File: src/rtl/cpu_types_pkg.sv
// Shared CPU-side types for the memory arbiter.
//   ramstate_t  : handshake state reported by the RAM model
//   word_t      : 32-bit data/address word
//   arb_state_t : arbiter FSM states
package cpu_types_pkg;

    typedef logic [31:0] word_t;

    typedef enum logic [1:0] {
        FREE   = 2'd0,
        BUSY   = 2'd1,
        ACCESS = 2'd2,
        ERROR  = 2'd3
    } ramstate_t;

    typedef enum logic [1:0] {
        IDLE = 2'd0,
        IREQ = 2'd1,
        DREQ = 2'd2
    } arb_state_t;

endpackage

File: src/rtl/memory_arbiter.sv
// Single-port RAM arbiter between an instruction-fetch port and a data
// load/store port.
//   CLK, RST            : clock, synchronous active-high reset
//   iREN, iaddr         : fetch request and address
//   dREN, dWEN, daddr,
//   dstore              : data load/store request, address, store data
//   ihit, iload         : fetch completion pulse and fetched word
//   dhit, dload         : data completion pulse and loaded word
//   ramaddr, ramstore,
//   ramREN, ramWEN      : RAM request driven from the latched transaction
//   ramload, ramstate   : RAM read data and handshake state
//   merr                : sticky error flag, set when a transaction is
//                         aborted after MAX_RETRY consecutive ERROR cycles
module memory_arbiter
    import cpu_types_pkg::*;
#(
    parameter int MAX_RETRY = 4
) (
    input  logic      CLK,
    input  logic      RST,
    input  logic      iREN,
    input  word_t     iaddr,
    input  logic      dREN,
    input  logic      dWEN,
    input  word_t     daddr,
    input  word_t     dstore,
    output logic      ihit,
    output logic      dhit,
    output word_t     iload,
    output word_t     dload,
    output word_t     ramaddr,
    output word_t     ramstore,
    output logic      ramREN,
    output logic      ramWEN,
    input  word_t     ramload,
    input  ramstate_t ramstate,
    output logic      merr
);

    localparam int RETRY_W = $clog2(MAX_RETRY) + 1;
    localparam logic [RETRY_W-1:0] RETRY_LAST = RETRY_W'(MAX_RETRY - 1);

    arb_state_t         state_reg, state_next;
    logic               last_data_reg, last_data_next;  // last completed grant was data
    word_t              addr_reg, addr_next;
    word_t              store_reg, store_next;
    logic               write_reg, write_next;
    logic [RETRY_W-1:0] retry_reg, retry_next;
    logic               merr_reg, merr_next;

    logic dreq;
    assign dreq = dREN | dWEN;
    assign merr = merr_reg;

    always_comb begin
        state_next     = state_reg;
        last_data_next = last_data_reg;
        addr_next      = addr_reg;
        store_next     = store_reg;
        write_next     = write_reg;
        retry_next     = retry_reg;
        merr_next      = merr_reg;
        ihit           = 1'b0;
        dhit           = 1'b0;
        iload          = '0;
        dload          = '0;
        ramaddr        = '0;
        ramstore       = '0;
        ramREN         = 1'b0;
        ramWEN         = 1'b0;

        case (state_reg)
            IDLE: begin
                // Data normally wins; yield to a waiting fetch if data
                // completed last, so neither side can starve the other.
                if (dreq && !(iREN && last_data_reg)) begin
                    state_next = DREQ;
                    addr_next  = daddr;
                    store_next = dstore;
                    write_next = dWEN;   // load+store together is a store
                    retry_next = '0;
                end else if (iREN) begin
                    state_next = IREQ;
                    addr_next  = iaddr;
                    store_next = '0;
                    write_next = 1'b0;
                    retry_next = '0;
                end
            end

            IREQ, DREQ: begin
                ramaddr  = addr_reg;
                ramstore = store_reg;
                ramREN   = ~write_reg;
                ramWEN   = write_reg;
                case (ramstate)
                    ACCESS: begin
                        state_next = IDLE;
                        retry_next = '0;
                        if (state_reg == IREQ) begin
                            ihit           = 1'b1;
                            iload          = ramload;
                            last_data_next = 1'b0;
                        end else begin
                            dhit           = 1'b1;
                            dload          = write_reg ? '0 : ramload;
                            last_data_next = 1'b1;
                        end
                    end
                    ERROR: begin
                        if (retry_reg == RETRY_LAST) begin
                            state_next = IDLE;
                            retry_next = '0;
                            merr_next  = 1'b1;
                        end else begin
                            retry_next = retry_reg + 1'b1;
                        end
                    end
                    default: begin
                        // FREE/BUSY: keep waiting with strobes held
                    end
                endcase
            end

            default: state_next = IDLE;
        endcase
    end

    always_ff @(posedge CLK) begin
        if (RST) begin
            state_reg     <= IDLE;
            last_data_reg <= 1'b0;
            addr_reg      <= '0;
            store_reg     <= '0;
            write_reg     <= 1'b0;
            retry_reg     <= '0;
            merr_reg      <= 1'b0;
        end else begin
            state_reg     <= state_next;
            last_data_reg <= last_data_next;
            addr_reg      <= addr_next;
            store_reg     <= store_next;
            write_reg     <= write_next;
            retry_reg     <= retry_next;
            merr_reg      <= merr_next;
        end
    end

endmodule

File: config.mk
export PLATFORM = ihp-sg13g2
export DESIGN_NAME = memory_arbiter
export DESIGN_NICKNAME = d
export VERILOG_FILES = /design/src/rtl/cpu_types_pkg.sv /design/src/rtl/memory_arbiter.sv
export SDC_FILE = /design/constraint.sdc
export NUM_CORES = 1
export LEC_CHECK = 0
export ABC_AREA = 1
export BUFFER_PORTS_ARGS = -buffer_cell sg13g2_buf_2
export CAP_MARGIN = 40
export CORE_ASPECT_RATIO = 1.2
export CORE_MARGIN = 22
export CORE_UTILIZATION = 46
export CTS_CLUSTER_SIZE = 4
export DETAILED_ROUTE_END_ITERATION = 8
export PLACE_DENSITY = 0.93
export SLEW_MARGIN = 40
export SYNTH_ARGS = -nofsm -noshare
export SYNTH_HDL_FRONTEND = slang
export SYNTH_SLANG_ARGS = --single-unit
File: constraint.sdc
create_clock -name CLK -period 1.01 [get_ports CLK]
set_input_delay 0 -clock CLK [delete_from_list [all_inputs] [get_ports CLK]]
set_output_delay 0 -clock CLK [all_outputs]
set_load 0.01 [all_outputs]
==> flow_summary.yaml, run 1 <==
layout:
  fin_area_um2: 14700
  nFillCells: 291
  multiInputGateArea_um2: 3790
  drive_gt1_share_pct: 49.2
  num_antenna_cells: 0
  area_growth_pct: 96.0
  nets: 1192
  final-seq-area_um2: 3530
sta:
  rsz0062_at_grt: "yes"
  fin_skew_ps: 13.9
  whs_ps: 101
  fin_crit_sh_pct: 128
  worst_slew_pin_slew_ps: 245
  slew_viol_final: 0
  fin_crit_ps: 1290
  max_freq_ghz: 0.776
  fin_ws_ps: -279
  drv_fanout: 1
  finalSetupViolCount: 202
  max_slew_margin_pct: 90.2
  hold_violations: 0
route:
  drcViolationCount: 0
  wl_per_cell_um: 39.1
  drt_iter0_markers: 909
  ant_nets: 0
  viasPerCell: 6.49
  dr.pass1.iters: 4
  drt-total-wl_mm: 41.5
  vias: 6897
place:
  io_buffers: 267
  place_area_um2: 10500
  gp_congestion: 0.650
  dp_hpwl_mm: 19.6
clocking:
  clockBufferDepth: 2
  numCtsBuffers: 17
  cts_tree: "built"
  cts_num_sinks: 72
  htree_levels: 4
  clock-root-buffer: "buf_4"
  clkTransAtPathRegs_ps: 40
  clock_latency_ps: 340
pwr:
  pwr-share-clk_pct: 14.9
  power_density_nw_per_um2: 986
  p_leak_nw: 283
  p_sw_mw: 4.58
  internal_power_mw: 9.87
  seq_power_share_pct: 37.2
  combPwrFrac_pct: 47.9
  ir_worst_vdd_mv: 20.3
  netSwitchingFraction_pct: 31.7
floorplanning:
  die_w_um: 160
  rows: 36
  die_area_um2: 29500
  start_util_pct: 47.3
  die_h_um: 184
  coreArea_um2: 15800
  taps: 0
  ioPinCount: 268
synthesis:
  synthCells: 535
  synth.avg_cell_area_um2: 14.0
  yosysSeqAreaShare_pct: 47.2
  syn_area_um2: 7480
  ys_types: 21
  synth_warnings: 1
  synth-seq-cells: 72
status:
  violations: "max-fanout violations, negative setup slack"
  status: "finished, violations left"
setup_path:
  start_kind: "flip-flop"
  cp.arrival_ps: 1290
  path_max_fanout: 8
  endpoint_kind: "primary output"
  crit_type: "reg -> out"
  worstPathRequired_ps: 1010
grt:
  grt_max_degree: 17
  grt_pass1_vias: 5831
  grt_antenna_before_repair: 0
  gr-total-overflow: 0
  grt_pass1_wl_mm: 48.6
  grtUsageTotal_pct: 15.3
flow_run:
  cap_violations: 0
worst_hold_path:
  hold_path.class: "in -> reg"
[cell type report]
type	instances	area share [%]
sequential	72	24.1
clock inverter	8	0.297
timing repair buffer	473	41.4
multi-input combinational	372	25.9
tie	72	3.56
clock buffer	17	2.67
inverter	49	2.10
[routing by layer]
| layer | global-route usage [%] | wire length (um) |
|---|---|---|
| Metal2 | 43.0 | 19300 |
| Metal4 | 3.75 | 7500 |
| Metal3 | 18.2 | 14700 |
| Metal5 | 0 | 59 |
[critical path, cell delays in order, from the launching register on]
cell	delay, ps
dfrbpq_2	210
inv_4	40
nand2_2	60
nor2_2	110
nand2_2	110
buf_1	110
buf_8	100
nor2_1	110
buf_2	120
[what timing repair did]
item / CTS / global route
pin swaps: 7 / 24
setup buffers: 30 / 19
hold buffers: 101 / 0
resized for setup: 137 / 150
endpoints found under the hold margin: 71 / 0
setup endpoints to repair: 131 / 201
[cell usage after synthesis]
library cell  number  area, um^2
a21oi_1           70         635
a22oi_1           32         347
buf_1             11        79.8
buf_2             13         118
buf_4             12         174
buf_8              5         118
dfrbpq_1          72        3530
inv_1             44         240
inv_2              4        29.0
inv_4              1        10.9
nand2_1           51         370
nand2_2            5        54.4
nand2b_1           1        9.07
nand3_1            5        45.4
nor2_1           102         740
nor2_2             4        43.5
nor2b_1           67         608
nor3_1             2        18.1
o21ai_1           32         290
tiehi              1        7.26
xor2_1             1        14.5
[cells by family after synthesis]
kind of cell	Yosys count	share of synthesized area, %
AND/OR/NAND/NOR	237	25.3
AO/OA/AOI/OAI	134	17.0
buffers and inverters	90	10.3
flip-flops	72	47.2
XOR/XNOR	1	0.194
other	1	0.0970
[power by group through the flow]
| stage | Clock (mW) | Sequential [mW] | Combinational [mW] |
|---|---|---|---|
| 4_1_cts | 2.04 | 5.26 | 5.01 |
| 3_5_place_dp | 0 | 5.28 | 3.43 |
| 5_1_grt | 2.24 | 5.41 | 7.19 |
| 2_1_floorplan | 0 | 5.18 | 2.31 |
| 3_3_place_gp | 0 | 5.25 | 3.34 |
| 6_report | 2.15 | 5.38 | 6.92 |
[cell usage in the layout (no fill, tap or decap), drive strengths merged, types with 2 or more instances in the layout]
| cell | netlist | layout |
|---|---|---|
| buf | 41 | 389 |
| nand3 | 5 | 5 |
| o21ai | 32 | 32 |
| nor2 | 106 | 106 |
| nor3 | 2 | 2 |
| dfrbpq | 72 | 72 |
| dlygate4sd3 | 0 | 101 |
| inv | 49 | 57 |
| tiehi | 1 | 72 |
| a21oi | 70 | 70 |
| nand2 | 56 | 56 |
| nor2b | 67 | 67 |
| a22oi | 32 | 32 |
[per-stage QoR]
| step | TNS [ps] | instances | total power [mW] | util [%] | setup slack, ps |
|---|---|---|---|---|---|
| 6_report | -27920 | 1063 | 14.5 | 92.7 | -279 |
| 5_1_grt | -35890 | 1063 | 14.8 | 92.7 | -309 |
| 4_1_cts | -9270 | 1050 | 12.3 | 86.4 | -143 |
| 3_5_place_dp | 0 | 894 | 8.71 | 66.4 | 24.9 |
| 3_3_place_gp | 0 | 894 | 8.59 | 66.4 | 84.8 |
| 2_1_floorplan | 0 | 606 | 7.49 | - | 192 |
[final timing paths]
| check | startpoint | end | slack [ps] | depth (start not counted) |
|---|---|---|---|---|
| max | state_reg[0] | dload[12] | -280 | 8 |
| min | ramstate[1] | last_data_reg | 100 | 6 |
| max reg2reg | state_reg[1] | state_reg[1] | -250 | 10 |
| min reg2reg | store_reg[12] | store_reg[12] | 330 | 2 |
(Power assumes the default switching activity.)
==> run 2, diff against run 1 <==
Settings changed: ABC_AREA 1 to default.
==> flow_summary.yaml, run 2 <==
flow_run:
  cap_violations: 0
synthesis:
  synth-seq-cells: 72
  yosysSeqAreaShare_pct: 47.3
  synth.avg_cell_area_um2: 15.1
  synth_warnings: 1
  ys_types: 27
  synthCells: 493
  synth_top_area_share_pct: 47.3
  synthFlopType: "dfrbpq_1"
  synth_top_area_cell: "dfrbpq_1"
  yosys-top-cells-area: "dfrbpq_1 (47%), and2_1 (16%), a221oi_1 (6.2%)"
  synth_most_common_cell: "and2_1"
  syn_area_um2: 7460
  synthTopCellsByCount: "and2_1 (130), dfrbpq_1 (72), a21oi_1 (39)"
sta:
  fin_skew_ps: 6.35
  finalSetupViolCount: 164
  worst_slew_pin_slew_ps: 191
  max_freq_ghz: 0.740
  fin_crit_sh_pct: 134
  drv_fanout: 1
  whs_ps: 44.1
  hold_violations: 0
  fin_crit_ps: 1350
  fin_tns_setup_ps: -39540
  max_slew_margin_pct: 92.4
  rsz0062_at_grt: "yes"
  slew_viol_final: 0
  fin_ws_ps: -342
grt:
  gr-total-overflow: 0
  grt_pass1_vias: 5555
  grt_antenna_before_repair: 0
  grtUsageTotal_pct: 14.4
  grt_max_degree: 17
  grt_pass1_wl_mm: 45.8
layout:
  layout_commonest_cell: "buf_2"
  nets: 1133
  drive_gt1_share_pct: 36.8
  area_growth_pct: 86.2
  layout_common_cells: "buf_2 (279), and2_1 (127), dlygate4sd3_1 (100), tiehi (72), dfrbpq_1 (69)"
  fin_area_um2: 13900
  num_antenna_cells: 0
clocking:
  htree_levels: 4
  cts_num_sinks: 72
  clock-root-buffer: "buf_4"
  clkTransAtPathRegs_ps: 40
  clock_latency_ps: 330
  cts_tree: "built"
  numCtsBuffers: 17
  clockBufferDepth: 2
route:
  wl_metal4_mm: 4.02
  ant_nets: 0
  drcViolationCount: 0
  drt-total-wl_mm: 33.6
  vias: 6087
  wl_per_cell_um: 33.5
  viasPerCell: 6.06
  drt_iter0_markers: 553
  metal2Wirelength_mm: 16.7
  dr.pass1.iters: 5
  dr_wl_metal3_mm: 12.8
floorplanning:
  die_w_um: 160
  rows: 36
  die_h_um: 183
  die_area_um2: 29400
  ioPinCount: 268
  start_util_pct: 47.4
  taps: 0
  coreArea_um2: 15700
status:
  violations: "max-fanout violations, negative setup slack"
  status: "finished, violations left"
setup_path:
  r2r-start: "state_reg[0]"
  worst-r2r-setup-slack_ps: -170
  worstPathRequired_ps: 1010
  cp.arrival_ps: 1350
  r2r_cells: 8
  crit_type: "reg -> out"
  endpoint_kind: "primary output"
  r2r_end: "retry_reg[2]"
  path_max_fanout: 8
  start_kind: "flip-flop"
place:
  gp_congestion: 0.659
  io_buffers: 267
  place_area_um2: 10700
  place_ws_ps: -27.6
  dp_hpwl_mm: 19.7
worst_hold_path:
  hold_path.class: "in -> reg"
  worst_hold_path.endpoint: "state_reg[1]"
  holdCritStartpoint: "ramstate[0]"
  hold_depth: 4
pwr:
  power_density_nw_per_um2: 639
  p_leak_nw: 298
  ir_worst_vdd_mv: 11.3
run 2: repair_timing:
action,in CTS,in global routing
pin swaps,25,17
gates resized for setup,55,53
setup buffers,12,5
endpoints found under the hold margin,70,0
hold buffers,100,0
endpoints found under the setup margin,135,202
gates cloned,0,0
run 2: worst max path at each step:
| stage | start | endpoint | slack (ps) |
|---|---|---|---|
| 2_1_floorplan | state_reg[1] | addr_reg[23] | 80 |
| 3_3_place_gp | state_reg[0] | iload[24] | 20 |
| 3_5_place_dp | state_reg[1] | ramaddr[23] | -30 |
| 4_1_cts | state_reg[0] | dload[5] | -240 |
| 5_1_grt | state_reg[0] | iload[24] | -410 |
| 6_report | state_reg[0] | iload[18] | -340 |
run 2: area by class of cell:
class,instances,area [um^2]
flip-flops and latches,72,3530
inverters,37,205
repair buffers,463,5970
fillers,446,1860
tie cells,72,523
clock inverters,8,43.5
multi-input cells,335,3220
clock buffers,17,392
run 2: logic make-up after synthesis:
kind of cell,synth area share [%]
XOR/XNOR,0.195
AND/OR/NAND/NOR,26.1
other,0.0973
AO/OA/AOI/OAI,16.3
flip-flops,47.3
buffers and inverters,10.0
run 2: metrics by stage:
stage	util (%)	cells	total power, mW
global placement	68.2	863	5.86
global route	88.2	1004	9.14
finish	88.2	1004	8.88
detailed placement	68.2	863	5.90
CTS	84.4	999	8.30
floorplan	-	564	5.16
run 2: per-layer routing:
layer | vias to the layer above | part of all wire, % | global-route usage [%]
Metal3 | 535 | 38 | 19.2
Metal5 | - | 0.057 | 0
Metal1 | 2646 | - | -
Metal4 | 6 | 12 | 2.11
Metal2 | 2900 | 50 | 39.2
run 2: worst max-delay path, cell delays in order, from the launching register on:
cell	delay (ps)
dfrbpq_2	200
buf_8	70
buf_1	80
buf_8	80
inv_2	30
nor4_2	130
buf_8	150
buf_8	80
and2_1	100
buf_2	100
run 2: where the power goes:
| group | total (mW) | internal (mW) | switching [mW] |
|---|---|---|---|
| logic | 2.45 | 1.40 | 1.06 |
| registers | 4.37 | 4.23 | 0.133 |
| clock network | 2.06 | 1.22 | 0.839 |
==> run 3, diff against run 2 <==
Settings changed: CORE_ASPECT_RATIO 1.2 to 0.7, CORE_UTILIZATION 46 to 50, PLACE_DENSITY 0.93 to 0.95.
Clock period 1.01 ns to 1.6 ns, I/O delays scaled along.
==> flow_summary.yaml, run 3 (synthesis results as in run 2) <==
status:
  status: "finished, violations left"
  violations: "max-fanout violations"
layout:
  layout_commonest_cell: "buf_2"
  num_antenna_cells: 0
  nFillCells: 392
  multiInputGateArea_um2: 3180
  nets: 1104
  drive_gt1_share_pct: 31.1
  layout_common_cells: "buf_2 (276), and2_1 (130), dlygate4sd3_1 (100), tiehi (72), dfrbpq_1 (70)"
  final_cells: 975
  area_growth_pct: 72.2
  final-seq-area_um2: 3530
pwr:
  power_density_nw_per_um2: 474
  ir_worst_vdd_mv: 9.36
  p_total_mw: 6.08
  p_leak_nw: 241
place:
  gp_congestion: 0.626
  placed_cells: 846
  dp_hpwl_mm: 20.6
  io_buffers: 267
grt:
  gr-total-overflow: 0
  grt_antenna_before_repair: 0
  grt_pass1_vias: 5651
  grt_max_degree: 17
  grtUsageTotal_pct: 15.0
  grt_pass1_wl_mm: 45.7
clocking:
  clockBufferDepth: 2
  htree_levels: 4
  clkTransAtPathRegs_ps: 30
  numCtsBuffers: 17
  clock_latency_ps: 300
  cts_num_sinks: 72
  clock-root-buffer: "buf_8"
  cts_tree: "built"
route:
  drt_iter0_markers: 694
  vias: 5862
  ant_nets: 0
  dr.pass1.iters: 5
  drt-total-wl_mm: 31.8
  drcViolationCount: 0
  viasPerCell: 6.01
  wl_per_cell_um: 32.6
floorplanning:
  ioPinCount: 268
  coreArea_um2: 14300
  die_h_um: 146
  die_area_um2: 27800
  die_w_um: 190
  rows: 26
  start_util_pct: 52.2
  taps: 0
sta:
  finalSetupViolCount: 0
  fin_skew_ps: 7.74
  drv_fanout: 1
  fin_crit_ps: 1520
  slew_viol_final: 0
  max_freq_ghz: 0.658
  fin_tns_setup_ps: 0
  rsz0062_at_grt: "no"
  worst_slew_pin_slew_ps: 341
  fin_crit_sh_pct: 95.0
  max_slew_margin_pct: 86.4
  hold_violations: 0
setup_path:
  crit_type: "reg -> reg"
  cp.arrival_ps: 1690
  path_max_fanout: 8
  worstPathRequired_ps: 1770
  endpoint_kind: "flip-flop"
  start_kind: "flip-flop"
flow_run:
  cap_violations: 0
worst_hold_path:
  hold_path.class: "in -> reg"
## run 3: cell types whose count changed in the layout (fill, tap and decap cells not counted), sizes merged
cell / previous run / this run
buf: 380 / 351
## run 3: final timing paths
| kind | start | endpoint | slack (ps) | cells past startpoint |
|---|---|---|---|---|
| worst max-delay path | state_reg[0] | addr_reg[27] | 80 | 5 |
| worst min-delay path | ramstate[1] | state_reg[1] | 50 | 4 |
| worst max register to register | state_reg[0] | addr_reg[27] | 80 | 5 |
| worst min register to register | merr | merr | 300 | 2 |
## run 3: through the flow
stage,instance area [um^2],setup slack [ps],util [%],hold WS (ps)
after floorplan,7970,667,-,70.7
after global placement,10400,379,72.6,180
after detailed placement,10400,272,72.6,182
after CTS,12800,46.7,89.6,25.1
after global routing,12800,8.86,89.9,55.5
final,12800,80.3,89.9,50.2
## run 3: area by class of cell
| class | instances | area share (%) |
|---|---|---|
| repair buffers | 434 | 36.0 |
| flip-flops and latches | 72 | 27.5 |
| multi-input cells | 335 | 24.7 |
| clock buffers | 17 | 5.83 |
| tie cells | 72 | 4.07 |
| inverters | 37 | 1.57 |
| clock inverters | 8 | 0.339 |
## run 3: critical path, stage by stage (launching register included)
cell	delay, ps
dfrbpq_2	220
nor2_1	120
o21ai_1	210
buf_1	210
a221oi_1	220
dlygate4sd3_1	420
## run 3: timing repair
item | in CTS | in global routing
gates resized for setup | 0 | 4
setup buffers | 0 | 4
hold buffers | 100 | 0
hold endpoints to repair | 66 | 0
setup endpoints to repair | 0 | 40
## run 3: power breakdown
| part | internal, mW | switching [mW] |
|---|---|---|
| sequential | 2.68 | 0.0821 |
| clock | 1.51 | 0.662 |
| combinational | 0.544 | 0.609 |
| total | 4.73 | 1.35 |
## run 3: metal layers
layer	track usage (%)	routed length [um]
Metal5	0	23
Metal4	1.49	2880
Metal3	20.3	12100
Metal2	40.7	16800
